`config.mk`:
```
export PLATFORM = ihp-sg13g2
export DESIGN_NAME = out_port_bcd_display
export DESIGN_NICKNAME = d
export VERILOG_FILES = /design/src/rtl/out_port_pkg.sv /design/src/rtl/seven_seg_decoder.sv /design/src/rtl/out_port_bcd_display.sv
export SDC_FILE = /design/constraint.sdc
export NUM_CORES = 1
export LEC_CHECK = 0
export BUFFER_PORTS_ARGS = -buffer_cell sg13g2_buf_2
export CAP_MARGIN = 10
export CORE_MARGIN = 20
export CORE_UTILIZATION = 40
export DETAILED_ROUTE_END_ITERATION = 6
export HOLD_SLACK_MARGIN = 0.02
export PLACE_DENSITY = 0.57
export SLEW_MARGIN = 20
export SYNTH_ARGS = -nofsm -noshare
export SYNTH_HDL_FRONTEND = slang
export SYNTH_SLANG_ARGS = --single-unit
```
`constraint.sdc`:
```
create_clock -name clock -period 1.8 [get_ports clock]
set_clock_uncertainty 0.1 [all_clocks]
set_input_delay 0.45 -clock clock [delete_from_list [all_inputs] [get_ports clock]]
set_output_delay 0.45 -clock clock [all_outputs]
set_load 0.03 [all_outputs]
```
`src/rtl/out_port_pkg.sv`:
```
// Shared definitions for the out_port BCD display:
// FSM state encoding and active-low gfedcba segment codes.
package out_port_pkg;

   typedef enum logic [1:0] {
      IDLE  = 2'd0,
      SHIFT = 2'd1,
      DONE  = 2'd2
   } state_t;

   localparam logic [6:0] SEG_0     = 7'h40;
   localparam logic [6:0] SEG_1     = 7'h79;
   localparam logic [6:0] SEG_2     = 7'h24;
   localparam logic [6:0] SEG_3     = 7'h30;
   localparam logic [6:0] SEG_4     = 7'h19;
   localparam logic [6:0] SEG_5     = 7'h12;
   localparam logic [6:0] SEG_6     = 7'h02;
   localparam logic [6:0] SEG_7     = 7'h78;
   localparam logic [6:0] SEG_8     = 7'h00;
   localparam logic [6:0] SEG_9     = 7'h10;
   localparam logic [6:0] SEG_BLANK = 7'h7F;

   // 10^n, used to check the digit count covers the input range
   function automatic longint pow10(input int n);
      longint r;
      r = 1;
      for (int i = 0; i < n; i++) begin
         r = r * 10;
      end
      return r;
   endfunction

endpackage

```
`src/rtl/seven_seg_decoder.sv`:
```
// One BCD digit to active-low gfedcba segments.
// Nibbles above 9 decode to a blank digit.
import out_port_pkg::*;

module seven_seg_decoder (
   input  logic [3:0] bcd,
   output logic [6:0] seg
);

   // Table lookup of the segment pattern
   always_comb begin
      seg = SEG_BLANK;
      unique case (bcd)
         4'd0:    seg = SEG_0;
         4'd1:    seg = SEG_1;
         4'd2:    seg = SEG_2;
         4'd3:    seg = SEG_3;
         4'd4:    seg = SEG_4;
         4'd5:    seg = SEG_5;
         4'd6:    seg = SEG_6;
         4'd7:    seg = SEG_7;
         4'd8:    seg = SEG_8;
         4'd9:    seg = SEG_9;
         default: seg = SEG_BLANK;
      endcase
   end

endmodule

```
`src/rtl/out_port_bcd_display.sv`:
```
// Shows a CPU out_port word in decimal on active-low 7-seg digits,
// converting with iterative shift-and-add-3. Option: OUT_PORT_LEADING_ZERO_BLANK_EN.
import out_port_pkg::*;

module out_port_bcd_display #(
   parameter int DATA_W = 16,
   parameter int DIGITS = 5
) (
   input  logic                clock,
   input  logic                reset,
   input  logic [31:0]         port_data,
   output logic [4*DIGITS-1:0] bcd_out,
   output logic [7*DIGITS-1:0] seg_out,
   output logic                busy,
   output logic                valid
);

   localparam int BCD_W = 4 * DIGITS;
   localparam int SEG_W = 7 * DIGITS;
   localparam int CNT_W = $clog2(DATA_W + 1);

   generate
      if (pow10(DIGITS) - 1 < (longint'(1) << DATA_W) - 1) begin : g_range_chk
         $error("DIGITS too small for DATA_W");
      end
   endgenerate

   state_t             state;
   logic [DATA_W-1:0]  port_val;
   logic [DATA_W-1:0]  shift_reg;
   logic [DATA_W-1:0]  last_value;
   logic [BCD_W-1:0]   bcd_work;
   logic [BCD_W-1:0]   bcd_adj;
   logic [CNT_W-1:0]   count;
   logic [SEG_W-1:0]   dec_seg;
   logic [SEG_W-1:0]   seg_next;

   assign port_val = port_data[DATA_W-1:0];

   // Add 3 to every nibble that would overflow past 9 when doubled
   always_comb begin
      bcd_adj = bcd_work;
      for (int i = 0; i < DIGITS; i++) begin
         if (bcd_work[4*i +: 4] >= 4'd5) begin
            bcd_adj[4*i +: 4] = bcd_work[4*i +: 4] + 4'd3;
         end
      end
   end

   genvar g;
   generate
      for (g = 0; g < DIGITS; g++) begin : g_dec
         seven_seg_decoder u_dec (
            .bcd (bcd_work[4*g +: 4]),
            .seg (dec_seg[7*g +: 7])
         );
      end
   endgenerate

   // Segment image to latch in DONE, optionally blanking leading zeros
   always_comb begin
      seg_next = dec_seg;
`ifdef OUT_PORT_LEADING_ZERO_BLANK_EN
      begin : blank_lead
         logic lead;
         lead = 1'b1;
         for (int i = DIGITS - 1; i >= 1; i--) begin
            lead = lead & (bcd_work[4*i +: 4] == 4'd0);
            if (lead) begin
               seg_next[7*i +: 7] = SEG_BLANK;
            end
         end
      end
`endif
   end

   // Conversion FSM with registered outputs
   always_ff @(posedge clock) begin
      if (reset) begin
         state      <= IDLE;
         shift_reg  <= '0;
         last_value <= '0;
         bcd_work   <= '0;
         count      <= '0;
         bcd_out    <= '0;
         seg_out    <= '1;
         busy       <= 1'b0;
         valid      <= 1'b0;
      end else begin
         unique case (state)
            IDLE: begin
               if (!valid || port_val != last_value) begin
                  shift_reg  <= port_val;
                  last_value <= port_val;
                  bcd_work   <= '0;
                  count      <= '0;
                  busy       <= 1'b1;
                  state      <= SHIFT;
               end
            end
            SHIFT: begin
               {bcd_work, shift_reg} <= {bcd_adj[BCD_W-2:0], shift_reg, 1'b0};
               count <= count + 1'b1;
               if (count == CNT_W'(DATA_W - 1)) begin
                  state <= DONE;
               end
            end
            DONE: begin
               bcd_out <= bcd_work;
               seg_out <= seg_next;
               valid   <= 1'b1;
               busy    <= 1'b0;
               state   <= IDLE;
            end
            default: state <= IDLE;
         endcase
      end
   end

endmodule

```
-- Word-level counts from Yosys, hierarchy flattened
Memories as Yosys holds them, arrays and structs flattened. A register that Yosys moved wholly into a read port is not among the register bits.
Index checks and enable logic that the tools add are counted.
- memory bits (read-only): 560
- logic and storage cells: 55
- memories kept: 5
- output and inout port bits: 57
- input port bits: 34
- register bits after elaboration: 81
- equal/unequal tests: 6
- reduce and logical (&&, ||, !) cells: 9
- multiplexer cells: 16
- add/sub/neg operators: 6
- magnitude comparators: 5
- memories (name ; depth ; width ; read ports ; clocked after memory_dff ; write ports ; RTL line ; text):
    (no name shown) ; 16 ; 7 ; 1 ; 1 ; 0 ; seven_seg_decoder.sv:13 ; unique case (bcd)
    (no name shown) ; 16 ; 7 ; 1 ; 1 ; 0 ; seven_seg_decoder.sv:13 ;
    (no name shown) ; 16 ; 7 ; 1 ; 1 ; 0 ; seven_seg_decoder.sv:13 ;
    (no name shown) ; 16 ; 7 ; 1 ; 1 ; 0 ; seven_seg_decoder.sv:13 ;
    (no name shown) ; 16 ; 7 ; 1 ; 1 ; 0 ; seven_seg_decoder.sv:13 ;
- operators by type and width (kind ; number):
    $pmux W20 S2 ; 1
    $pmux W16 S2 ; 1
    $ge A4 B3 Y1 const B ; 5
    $mux W20 ; 1
    $add A4 B2 Y4 const B ; 4
    $mux W16 ; 1
    $mux W4 ; 4
    $ne A16 B16 Y1 ; 1
    $pmux W5 S2 ; 1
    $reduce_and A2 Y1 ; 4
    $add A5 B1 Y5 const B ; 1
    $eq A5 B4 Y1 const B ; 1
    $mux W5 ; 1
    $mux W2 ; 2
    $ne A2 B2 Y1 const B ; 2
    $pmux W2 S2 ; 1
    $reduce_bool A2 Y1 ; 2
    $add A3 B2 Y3 const B ; 1
    $mux W3 ; 1
    $eq A2 B1 Y1 const B ; 1
    $eq A2 B2 Y1 const B ; 1
    $logic_not A2 Y1 ; 1
    $pmux W1 S2 ; 1
    $logic_not A1 Y1 ; 1
    2 further kinds ; 2

-- Longest topological paths before layout
Gate-level depths: netlist (run 1).
- depth after elaboration: 4
- gate-level depth with buffers: 8
- depth with buffers taken out: 6

-- By module
From an unflattened synthesis (run 1), not the netlist that was laid out.
- cell total of the unflattened synthesis: 712
- area total of the unflattened synthesis: 11452.1 um^2
- modules (own cells, without submodules) (module ; area an instance (um^2) ; cells each ; times used ; seq. area each (um^2)):
    out_port_bcd_display ; 10264.1 ; 583 ; 1 ; 5682.7
    seven_seg_decoder at g_dec[1].u_dec ... ; 248.5 ; 26 ; 2 ; 0.0
    seven_seg_decoder at g_dec[0].u_dec ... ; 237.6 ; 26 ; 2 ; 0.0
    seven_seg_decoder at g_dec[2].u_dec ; 215.9 ; 25 ; 1 ; 0.0

-- Worst setup path after synthesis (run 1)
Ideal clock, no wire load.
- kind: input port to flip-flop
- start point: in port_data[10]
- end point: reg bcd_work[16]
- arrival: 1248 ps
- setup time: 118 ps
- path slack: 335 ps
- data required time: 1582 ps
- cell stages on the path: 8
- path buffers: 2
- path through: xnor2_1 -> nand3_1 -> nor4_2 -> a21oi_2 -> buf_8 -> nor2_2 -> buf_8 -> a21o_1
- word-level cells in the longest chain between the ends: 4
- RTL lines (element ; RTL line ; text):
    start: declaration ; out_port_bcd_display.sv:11 ; input logic [31:0] port_data,
    $ne A16 B16 Y1 ; out_port_bcd_display.sv:92 ; if (!valid || port_val != last_value) begin
    $logic_or A1 B1 Y1 ; out_port_bcd_display.sv:92 ;
    $ne A2 B2 Y1 (no line) ; - ;
    $reduce_and A2 Y1 (no line) ; - ;
    end signal: assignment ; out_port_bcd_display.sv:102 ; {bcd_work, shift_reg} <= {bcd_adj[BCD_W-2:0], shift_reg, 1'b0};
    end: declaration ; out_port_bcd_display.sv:32 ; logic [BCD_W-1:0] bcd_work;
Every way passes these cells.
A chain may end at the register's enable or synchronous reset.

-- Worst setup path in the final report (run 1)
- start point: reg last_value[15]
- end point: reg last_value[4]
- word-level cells in the longest chain between the ends: 3
- RTL lines (element ; RTL line ; text):
    start: declaration ; out_port_bcd_display.sv:31 ; logic [DATA_W-1:0] last_value;
    start signal: assignment ; out_port_bcd_display.sv:94 ; last_value <= port_val;
    $ne A16 B16 Y1 ; out_port_bcd_display.sv:92 ;
    $logic_or A1 B1 Y1 ; out_port_bcd_display.sv:92 ;
    $reduce_and A2 Y1 (no line) ; - ;
Every way passes these cells.

==> results of run 1 <==
==> critical path, stage by stage (launching register included) <==
cell      delay [ns]
dfrbpq_1        0.19
xnor2_1         0.13
nand4_1         0.19
nor3_2          0.17
a21oi_2         0.19
buf_1           0.18
nand2b_1        0.11
a21oi_1         0.08
==> logic make-up after synthesis <==
group,count (synthesis),share of synthesized area [%]
simple gates,306,23.1
compound gates,189,16.2
flops,116,51.5
buf+inv,83,6.01
xor+xnor,19,2.50
mux,4,0.657
other cells,1,0.0657
==> where the power goes <==
part / switching [mW] / total, mW / internal (mW)
sequential: 0.0214 / 3.46 / 3.44
combinational: 0.137 / 0.219 / 0.0828
clock: 1.04 / 3.69 / 2.65
==> worst max-delay path by stage <==
stage / startpoint / end / slack (ns) / cells past startpoint
2_1_floorplan: port_data[10] / bcd_work[16] / 0.33 / 8
3_5_place_dp: port_data[15] / last_value[3] / -0.03 / 8
4_1_cts: last_value[15] / last_value[4] / 0.30 / 7
3_3_place_gp: port_data[15] / last_value[8] / -0.001 / 8
6_report: last_value[15] / last_value[4] / 0.34 / 7
5_1_grt: last_value[15] / last_value[10] / 0.19 / 7
==> layout by cell type (no fill, tap or decap), drive strengths merged <==
| master | synthesis | final |
|---|---|---|
| nand3b | 5 | 5 |
| buf | 64 | 202 |
| or2 | 2 | 2 |
| a21o | 13 | 13 |
| a221oi | 2 | 2 |
| inv | 19 | 31 |
| nor3 | 42 | 42 |
| nand2 | 105 | 105 |
| nand3 | 17 | 17 |
| xnor2 | 17 | 17 |
| xor2 | 2 | 2 |
| o21ai | 67 | 67 |
| mux2 | 4 | 4 |
| nor2b | 7 | 7 |
| a21oi | 104 | 104 |
| nor2 | 56 | 56 |
| nand2b | 31 | 31 |
| and2 | 32 | 32 |
| nand4 | 6 | 6 |
| a22oi | 3 | 3 |
| tiehi | 1 | 116 |
| nor4 | 3 | 3 |
| dfrbpq | 116 | 116 |
==> layout make-up <==
class / count / area (um^2) / share of cell area, %
Timing Repair Buffer: 153 / 1280 / 9.05
Inverter: 19 / 105 / 0.743
Clock buffer: 49 / 1500 / 10.6
Clock inverter: 12 / 65.3 / 0.461
Tie cell: 116 / 842 / 5.94
Sequential cell: 116 / 5680 / 40.1
Multi-Input combinational cell: 518 / 4690 / 33.1
==> routing by layer <==
layer / up-vias / GRT usage (%) / part of all wire [%]
Metal3: 72 / 12.2 / 47
Metal1: 2896 / - / -
Metal5: - / 0 / 0
Metal4: 0 / 0 / 1.8
Metal2: 2447 / 17.9 / 52
==> metrics by stage <==
| stage | hold WS [ns] | util (%) | TNS (ns) | total power [mW] |
|---|---|---|---|---|
| 2_1_floorplan | 0.174 | - | 0 | 3.63 |
| 3_3_place_gp | 0.187 | 46.8 | -0.00166 | 3.70 |
| 3_5_place_dp | 0.191 | 46.8 | -0.148 | 3.70 |
| 4_1_cts | 0.141 | 52.6 | 0 | 7.41 |
| 5_1_grt | 0.150 | 52.6 | 0 | 7.60 |
| 6_report | 0.158 | 52.6 | 0 | 7.37 |
==> results.py, run 1 <==
metrics = {
    "status": {
        "status": "complete, but fails checks",
        "violations": "fanout limit",
    },
    "die": {
        "core-area_mm2": 0.0269,
        "fp.dieH_um": 206,
        "die_area_mm2": 0.0425,
        "rows": 43,
        "well_tap_count": 0,
        "fp.dieW_um": 206,
        "initial_core_util_pct": 41.0,
        "io_pins": 91,
    },
    "setup_path": {
        "critPathArrivalTime_ns": 1.60,
        "critical_path_class": "reg -> reg",
        "reg2reg_slack_ns": 0.34,
        "critPathLaunchType": "register",
        "worstPathRequired_ns": 1.94,
        "r2r-start": "last_value[15]",
        "worstPathMaxFanout": 8,
        "r2r_end": "last_value[4]",
        "cp-end-kind": "register",
        "r2r_cells": 7,
    },
    "flow_run": {
        "drv_cap": 0,
    },
    "grt": {
        "grtUsageTotal_pct": 7.36,
        "grt_pass1_vias": 5659,
        "overflow": 0,
        "grt_max_degree": 17,
        "grt_pass1_wl_um": 36100,
        "antenna_found_initial": 0,
    },
    "min_path": {
        "min_to": "bcd_out[1]",
        "min_path_cells": 2,
        "worstHoldStart": "reset",
        "hold_class": "in -> reg",
    },
    "layout": {
        "largest_register_ffs": 35,
        "diodes": 0,
        "n_fill_cell": 1562,
        "layout-drive-gt1-share_pct": 14.2,
        "area_growth_pct": 28.3,
        "nets": 1007,
        "fin_area_mm2": 0.0142,
        "reg_top3": "seg_out (35), bcd_out (20), bcd_work (20)",
        "top_register": "seg_out",
        "stdcell_count": 983,
    },
    "timing": {
        "fin_crit_sh_pct": 81.1,
        "worstMarginPinSlew_ns": 0.439,
        "relSlewSlack_pct": 82.5,
        "drv_fanout": 1,
        "layout_min_cycle_time_ns": 1.46,
        "max_freq_mhz": 685,
        "maxSlewViolCount": 0,
        "hold_viol_final": 0,
        "fin_ws_ns": 0.340,
        "grt_setup_unrepaired": "false",
        "setup_violations": 0,
    },
    "drt": {
        "wl_um": 22500,
        "routedWlPerCell_um": 22.9,
        "wl_metal3_um": 10500,
        "wl_metal2_um": 11600,
        "firstDrtPassIters": 4,
        "wl_metal4_um": 404,
        "ant_nets": 0,
        "via_per_inst": 5.51,
        "drc_errors": 0,
        "vias": 5415,
        "drt_iter0_markers": 216,
    },
    "synth": {
        "synth_ff_type": "dfrbpq_1",
        "yosysWarnings": 1,
        "postSynthAreaPerCell_um2": 15.4,
        "yosys.area.top_type": "dfrbpq_1",
        "synth_cells": 718,
        "ys_seq_elements": 116,
        "syn-cell-area_mm2": 0.0110,
        "yosysTopAreaCellShare_pct": 51.5,
        "synth_common_cells": "dfrbpq_1, nand2_1, a21oi_1, o21ai_1, nor2_1",
        "yosys-top-cells-area": "dfrbpq_1, a21oi_1, nand2_1, o21ai_1, nor2_1",
        "synth_seq_area_share_pct": 51.5,
        "synth.most_common_cell": "dfrbpq_1",
        "synth_cell_types": 32,
    },
    "cts": {
        "clkLatencyLatePin_ns": 0.37,
        "post-cts-setup-buffers": 0,
        "cts_sinks": 116,
        "cts_resized": 0,
        "cts_buffers": 49,
        "clkTransAtPathRegs_ns": 0.02,
        "htreeDepth": 5,
        "postCtsHoldBufs": 0,
        "clock_path_buffers": 3,
        "cts_tree": "done",
        "ctsRootBufferMaster": "buf_8",
    },
    "placement": {
        "dpl_worst_slack_ns": -0.0283,
        "io_buffers": 74,
        "gp_congestion": 0.498,
        "placed_area_mm2": 0.0126,
        "dp_cells": 922,
        "dpl.hpwl_um": 17200,
    },
    "power_and_ir_drop": {
        "power.leakage_nw": 871,
        "powerDensity_mw_per_mm2": 520,
        "peakVddDrop_mv": 8.57,
    },
}
Note: power is estimated with default switching activity, not from simulation.
==> inputs of run 2 (changes only) <==
- clock period: 1.8 -> 1.4 ns (I/O delays scaled with it)
==> run 2 against run 1 <==
Compared with the run above: the run ends with fanout limit, setup timing unresolved; cell area increased by 7.4%; non-clock buffer count increased by 54; global-route usage about the same; first-iteration DRC count decreased by 7.4%; sequential cell count unchanged; via count increased by 4.9%.
==> results.py, run 2 (synthesized netlist as in run 1, its figures left out) <==
metrics = {
    "flow_run": {
        "drv_cap": 0,
    },
    "drt": {
        "ant_nets": 0,
        "wl_um": 23500,
        "drc_errors": 0,
        "firstDrtPassIters": 4,
        "via_per_inst": 5.48,
        "vias": 5679,
        "routedWlPerCell_um": 22.7,
        "drt_iter0_markers": 200,
    },
    "placement": {
        "gp_congestion": 0.502,
        "io_buffers": 74,
        "dpl.hpwl_um": 17700,
    },
    "status": {
        "violations": "fanout limit, setup timing",
        "status": "complete, but fails checks",
    },
    "setup_path": {
        "worstPathMaxFanout": 8,
        "critical_path_class": "reg -> reg",
        "critPathTopFamily": "simple AND/OR/NAND/NOR gates",
        "r2r_cells": 10,
        "crit_chain": "xnor2_1, nand4_1, nor4_2, a21oi_2, buf_2, buf_8, buf_16, buf_1, nand2b_1, a21oi_2",
        "crit_top_cell": "a21oi_2",
        "cp.depth": 10,
        "critPathLaunchType": "register",
        "slowest_delay_ns": 0.19,
        "cp_num_buf_inv": 4,
        "critPathArrivalTime_ns": 1.62,
        "cp-end-kind": "register",
        "cp_slowest_cell": "dfrbpq_1",
        "worstPathRequired_ns": 1.54,
    },
    "cts": {
        "cts_tree": "done",
        "cts_sinks": 116,
        "ctsRootBufferMaster": "buf_8",
        "htreeDepth": 5,
        "cts_buffers": 49,
        "clkTransAtPathRegs_ns": 0.02,
        "clock_path_buffers": 3,
        "clkLatencyLatePin_ns": 0.36,
    },
    "grt": {
        "grt_pass1_vias": 5730,
        "gr-usage-metal2_pct": 18.1,
        "overflow": 0,
        "grt_max_degree": 17,
        "grt_pass1_wl_um": 36300,
        "metal3_usage_pct": 11.9,
        "grtUsageTotal_pct": 7.35,
        "antenna_found_initial": 0,
        "grtUsagemetal4_pct": 0.106,
        "grt.busiest_layer": "Metal2",
    },
    "power_and_ir_drop": {
        "p_comb_share_pct": 4.0,
        "powerDensity_mw_per_mm2": 630,
        "pwr-share-seq_pct": 46.5,
        "intPower_mw": 8.01,
        "power.leakage_nw": 831,
        "swShare_pct": 16.5,
        "peakVddDrop_mv": 14.2,
        "clockPowerShare_pct": 49.5,
        "switchingPower_mw": 1.58,
        "totalPowerFinal_mw": 9.59,
    },
    "min_path": {
        "min_path_cells": 3,
        "hold_class": "in -> reg",
    },
    "timing": {
        "setup_violations": 27,
        "drv_fanout": 1,
        "max_freq_mhz": 674,
        "worstMarginPinSlew_ns": 0.270,
        "fin_ws_ns": -0.0840,
        "layout_min_cycle_time_ns": 1.48,
        "relSlewSlack_pct": 89.2,
        "grt_setup_unrepaired": "true",
        "maxSlewViolCount": 0,
        "hold_viol_final": 0,
        "fin_crit_sh_pct": 106,
    },
    "layout": {
        "top_register": "seg_out",
        "post-route-util_pct": 56.5,
        "mostFrequentLayoutCell": "tiehi",
        "diodes": 0,
        "final_cell_mix": "tiehi, dfrbpq_1, nand2_1",
        "largest_register_ffs": 35,
        "layout-drive-gt1-share_pct": 20.1,
        "nets": 1061,
        "area_growth_pct": 37.8,
        "reg_top3": "seg_out (35), bcd_out (20), bcd_work (20)",
        "n_fill_cell": 1504,
    },
    "die": {
        "core-area_mm2": 0.0269,
        "die_area_mm2": 0.0425,
        "rows": 43,
        "fp.dieW_um": 206,
        "fp.dieH_um": 206,
        "well_tap_count": 0,
        "initial_core_util_pct": 41.0,
        "io_pins": 91,
    },
}
-- run 2: cell types whose count changed in the layout (fill, tap and decap cells not counted), sizes merged --
| cell | previous run | this run |
|---|---|---|
| buf | 202 | 256 |
-- run 2: power groups by stage --
stage	Sequential, mW	Combinational, mW	Clock [mW]
CTS	4.45	0.323	4.81
global route	4.46	0.423	5.01
detailed placement	4.48	0.301	0
global placement	4.48	0.298	0
finish	4.45	0.384	4.75
floorplan	4.47	0.200	0
-- run 2: worst min-delay path: cells and delay by family --
kind                   cells  cell delay (ns)
AO/OA/AOI/OAI              1             0.06
buffers and inverters      1             0.07
AND/OR/NAND/NOR            1             0.04
-- run 2: final cells by class --
cell class / instances / area (um^2) / share of cell area [%]
sequential: 116 / 5680 / 37.4
tie: 116 / 842 / 5.53
multi-input combinational: 518 / 4860 / 31.9
timing repair buffer: 207 / 2160 / 14.2
clock inverter: 12 / 65.3 / 0.429
inverter: 19 / 111 / 0.727
clock buffer: 49 / 1500 / 9.88
-- run 2: per-layer routing --
layer | wire, um | up-vias
Metal1 | - | 3024
Metal2 | 12600 | 2558
Metal3 | 10300 | 97
Metal4 | 585 | 0
Metal5 | 0 | -
-- run 2: what timing repair did --
action / 4_1_cts / 5_1_grt
hold buffers: 0 / 0
setup buffers: 7 / 3
gates resized for setup: 17 / 48
pin swaps: 7 / 18
setup endpoints to repair: 53 / 58
cloned: 0 / 0
-- run 2: worst paths after layout --
path	from	endpoint	slack, ns
worst min register to register	shift_reg[15]	bcd_work[0]	0.20
worst max register to register	last_value[13]	shift_reg[0]	-0.08
worst max-delay path	last_value[13]	shift_reg[0]	-0.08
worst min-delay path	port_data[1]	last_value[1]	0.09
-- run 2: stage by stage --
stage | hold slack (ns) | cell area [um^2] | setup TNS [ns] | worst slack, ns | std cells
4_1_cts | 0.0564 | 14800 | -0.311 | -0.0368 | 1035
3_3_place_gp | 0.187 | 13100 | -10.54 | -0.213 | 966
6_report | 0.0868 | 15200 | -0.926 | -0.0840 | 1037
5_1_grt | 0.0710 | 15200 | -5.90 | -0.174 | 1037
2_1_floorplan | 0.174 | 11900 | 0 | 0.0349 | 833
3_5_place_dp | 0.190 | 13100 | -14.76 | -0.441 | 967
==> inputs of run 3 (changes only) <==
- BUFFER_PORTS_ARGS: -buffer_cell sg13g2_buf_2 -> -buffer_cell sg13g2_buf_4
- SLEW_MARGIN: 20 -> 10
==> run 3 against run 2 <==
Compared with the run above: the flow still finishes with violations (fanout limit, setup timing); highest routed layer unchanged; sequential share of layout area is 0.13 points lower; global-route usage is 0.15 points higher; sequential cell count did not move; register-to-register slack better by 0.07 ns; critical path depth fell by 1; non-clock buffer count down 10; largest cell class unchanged; worst setup slack improved by 0.067 ns; die area unchanged; critical path type unchanged; cell area grew 0.45%; final cell count is 0.96% lower.
==> results.py, run 3 (synthesized netlist as in run 1, its figures left out) <==
metrics = {
    "grt": {
        "antenna_found_initial": 0,
        "grt_max_degree": 17,
        "overflow": 0,
        "grtUsageTotal_pct": 7.49,
        "grt_pass1_vias": 5761,
        "grt_pass1_wl_um": 36800,
    },
    "cts": {
        "cts_buffers": 49,
        "ctsRootBufferMaster": "buf_8",
        "clock_path_buffers": 3,
        "clkLatencyLatePin_ns": 0.37,
        "htreeDepth": 5,
        "cts_sinks": 116,
        "clkTransAtPathRegs_ns": 0.02,
        "cts_tree": "done",
    },
    "timing": {
        "setup_violations": 6,
        "relSlewSlack_pct": 88.1,
        "max_freq_mhz": 706,
        "fin_ws_ns": -0.0169,
        "hold_viol_final": 0,
        "grt_setup_unrepaired": "true",
        "layout_min_cycle_time_ns": 1.42,
        "fin_crit_sh_pct": 101,
        "worstMarginPinSlew_ns": 0.299,
        "maxSlewViolCount": 0,
        "drv_fanout": 1,
    },
    "drt": {
        "drc_errors": 0,
        "firstDrtPassIters": 4,
        "ant_nets": 0,
        "wl_metal2_um": 12300,
        "wl_um": 23300,
        "vias": 5620,
        "drt_iter0_markers": 249,
        "wl_metal4_um": 544,
        "wl_metal3_um": 10500,
        "via_per_inst": 5.47,
        "routedWlPerCell_um": 22.7,
    },
    "setup_path": {
        "critPathLaunchType": "register",
        "slowest_delay_ns": 0.19,
        "worstPathMaxFanout": 6,
        "critPathArrivalTime_ns": 1.54,
        "cp_slowest_cell": "dfrbpq_2",
        "worstPathRequired_ns": 1.53,
        "cp-end-kind": "register",
        "crit_start": "last_value[13]",
        "r2r_end": "shift_reg[11]",
        "crit_chain": "xnor2_1, nand4_1, nor4_2, a21oi_2, buf_1, buf_8, buf_1, and2_1, nor3_1",
        "r2r_cells": 9,
        "critPathCapture": "shift_reg[11]",
        "critical_path_class": "reg -> reg",
        "crit_top_cell": "buf_1",
        "r2r-start": "last_value[13]",
        "reg2reg_slack_ns": -0.02,
    },
    "power_and_ir_drop": {
        "clockPowerShare_pct": 49.6,
        "peakVddDrop_mv": 14.9,
        "pwr-share-seq_pct": 46.5,
        "power.leakage_nw": 829,
        "p_comb_share_pct": 3.9,
        "swShare_pct": 16.4,
        "powerDensity_mw_per_mm2": 627,
        "switchingPower_mw": 1.57,
        "totalPowerFinal_mw": 9.58,
        "intPower_mw": 8.00,
    },
    "die": {
        "initial_core_util_pct": 41.0,
        "fp.dieW_um": 206,
        "core-area_mm2": 0.0269,
        "io_pins": 91,
        "rows": 43,
        "fp.dieH_um": 206,
        "die_area_mm2": 0.0425,
        "well_tap_count": 0,
    },
    "min_path": {
        "min_path_cells": 3,
        "hold_class": "in -> reg",
    },
    "layout": {
        "layout-drive-gt1-share_pct": 18.0,
        "final_cell_mix": "tiehi, dfrbpq_1, nand2_1",
        "mostFrequentLayoutCell": "tiehi",
        "reg_top3": "seg_out (35), bcd_out (20), bcd_work (20)",
        "largest_register_ffs": 35,
        "nets": 1051,
        "area_growth_pct": 38.4,
        "n_fill_cell": 1489,
        "diodes": 0,
        "top_register": "seg_out",
        "fin_area_mm2": 0.0153,
    },
    "status": {
        "violations": "fanout limit, setup timing",
        "status": "complete, but fails checks",
    },
    "flow_run": {
        "drv_cap": 0,
    },
    "placement": {
        "io_buffers": 74,
        "dpl.hpwl_um": 17800,
        "gp_congestion": 0.499,
        "placed_area_mm2": 0.0134,
    },
}
==> run 3: cell count changes in the layout (fill, tap and decap cells not counted), moves of 4 or more <==
cell	change
nor3_2	-9
buf_2	-83
nor3_1	+9
buf_16	-4
nor2_2	-4
buf_4	+76
nor2_1	+4
==> run 3: how the worst min path moves through the flow <==
stage             startpoint              to  slack [ns]
6_report        port_data[1]   last_value[1]        0.06
2_1_floorplan  shift_reg[15]     bcd_work[0]        0.17
5_1_grt        port_data[15]  last_value[15]        0.03
4_1_cts         port_data[1]   last_value[1]        0.05
3_5_place_dp     bcd_out[19]     bcd_out[19]        0.20
3_3_place_gp   shift_reg[15]     bcd_work[0]        0.19
==> run 3: layer usage <==
metal / track usage [%] / vias up / part of all wire (%)
Metal5: 0 / - / 0
Metal4: 0.0211 / 0 / 2.3
Metal3: 11.9 / 97 / 45
Metal2: 18.8 / 2535 / 53
Metal1: - / 2988 / -
==> run 3: area by class of cell <==
type	instances	area, um^2	area share, %
Clock inverter	12	65.3	0.427
Tie cell	116	842	5.51
Clock buffer	49	1500	9.84
Inverter	19	111	0.724
Timing Repair Buffer	197	2300	15.0
Sequential cell	116	5690	37.2
Multi-Input combinational cell	518	4780	31.2
==> run 3: critical path, delay by kind of cell (launching register included) <==
| kind | cells | cell delay [ns] |
|---|---|---|
| AND/OR/NAND/NOR | 4 | 0.48 |
| buffers and inverters | 3 | 0.26 |
| flip-flops | 1 | 0.19 |
| XOR/XNOR | 1 | 0.12 |
| AO/OA/AOI/OAI | 1 | 0.12 |
==> run 3: power by group through the flow <==
stage	logic, mW	registers (mW)	clock network (mW)
after floorplan	0.200	4.47	0
after global placement	0.317	4.48	0
after detailed placement	0.323	4.48	0
after CTS	0.327	4.45	4.81
after global routing	0.414	4.46	5.00
final	0.371	4.46	4.75
==> run 3: through the flow <==
stage / utilization, % / cells / TNS (ns) / hold slack (ns) / setup slack (ns)
finish: 56.8 / 1027 / -0.0436 / 0.0650 / -0.0169
CTS: 55.9 / 1024 / -0.0190 / 0.0473 / -0.0152
detailed placement: 49.9 / 961 / -10.91 / 0.195 / -0.232
floorplan: - / 833 / 0 / 0.174 / 0.0349
global placement: 49.9 / 961 / -8.76 / 0.187 / -0.195
global route: 56.8 / 1027 / -3.75 / 0.0327 / -0.116
==> run 3: timing repair <==
action                                  in CTS  in global routing
cloned                                       0                  0
setup buffers                                2                  3
resized for setup                            6                 30
pin swaps                                    6                 16
hold buffers                                 0                  0
endpoints found under the setup margin      12                 57
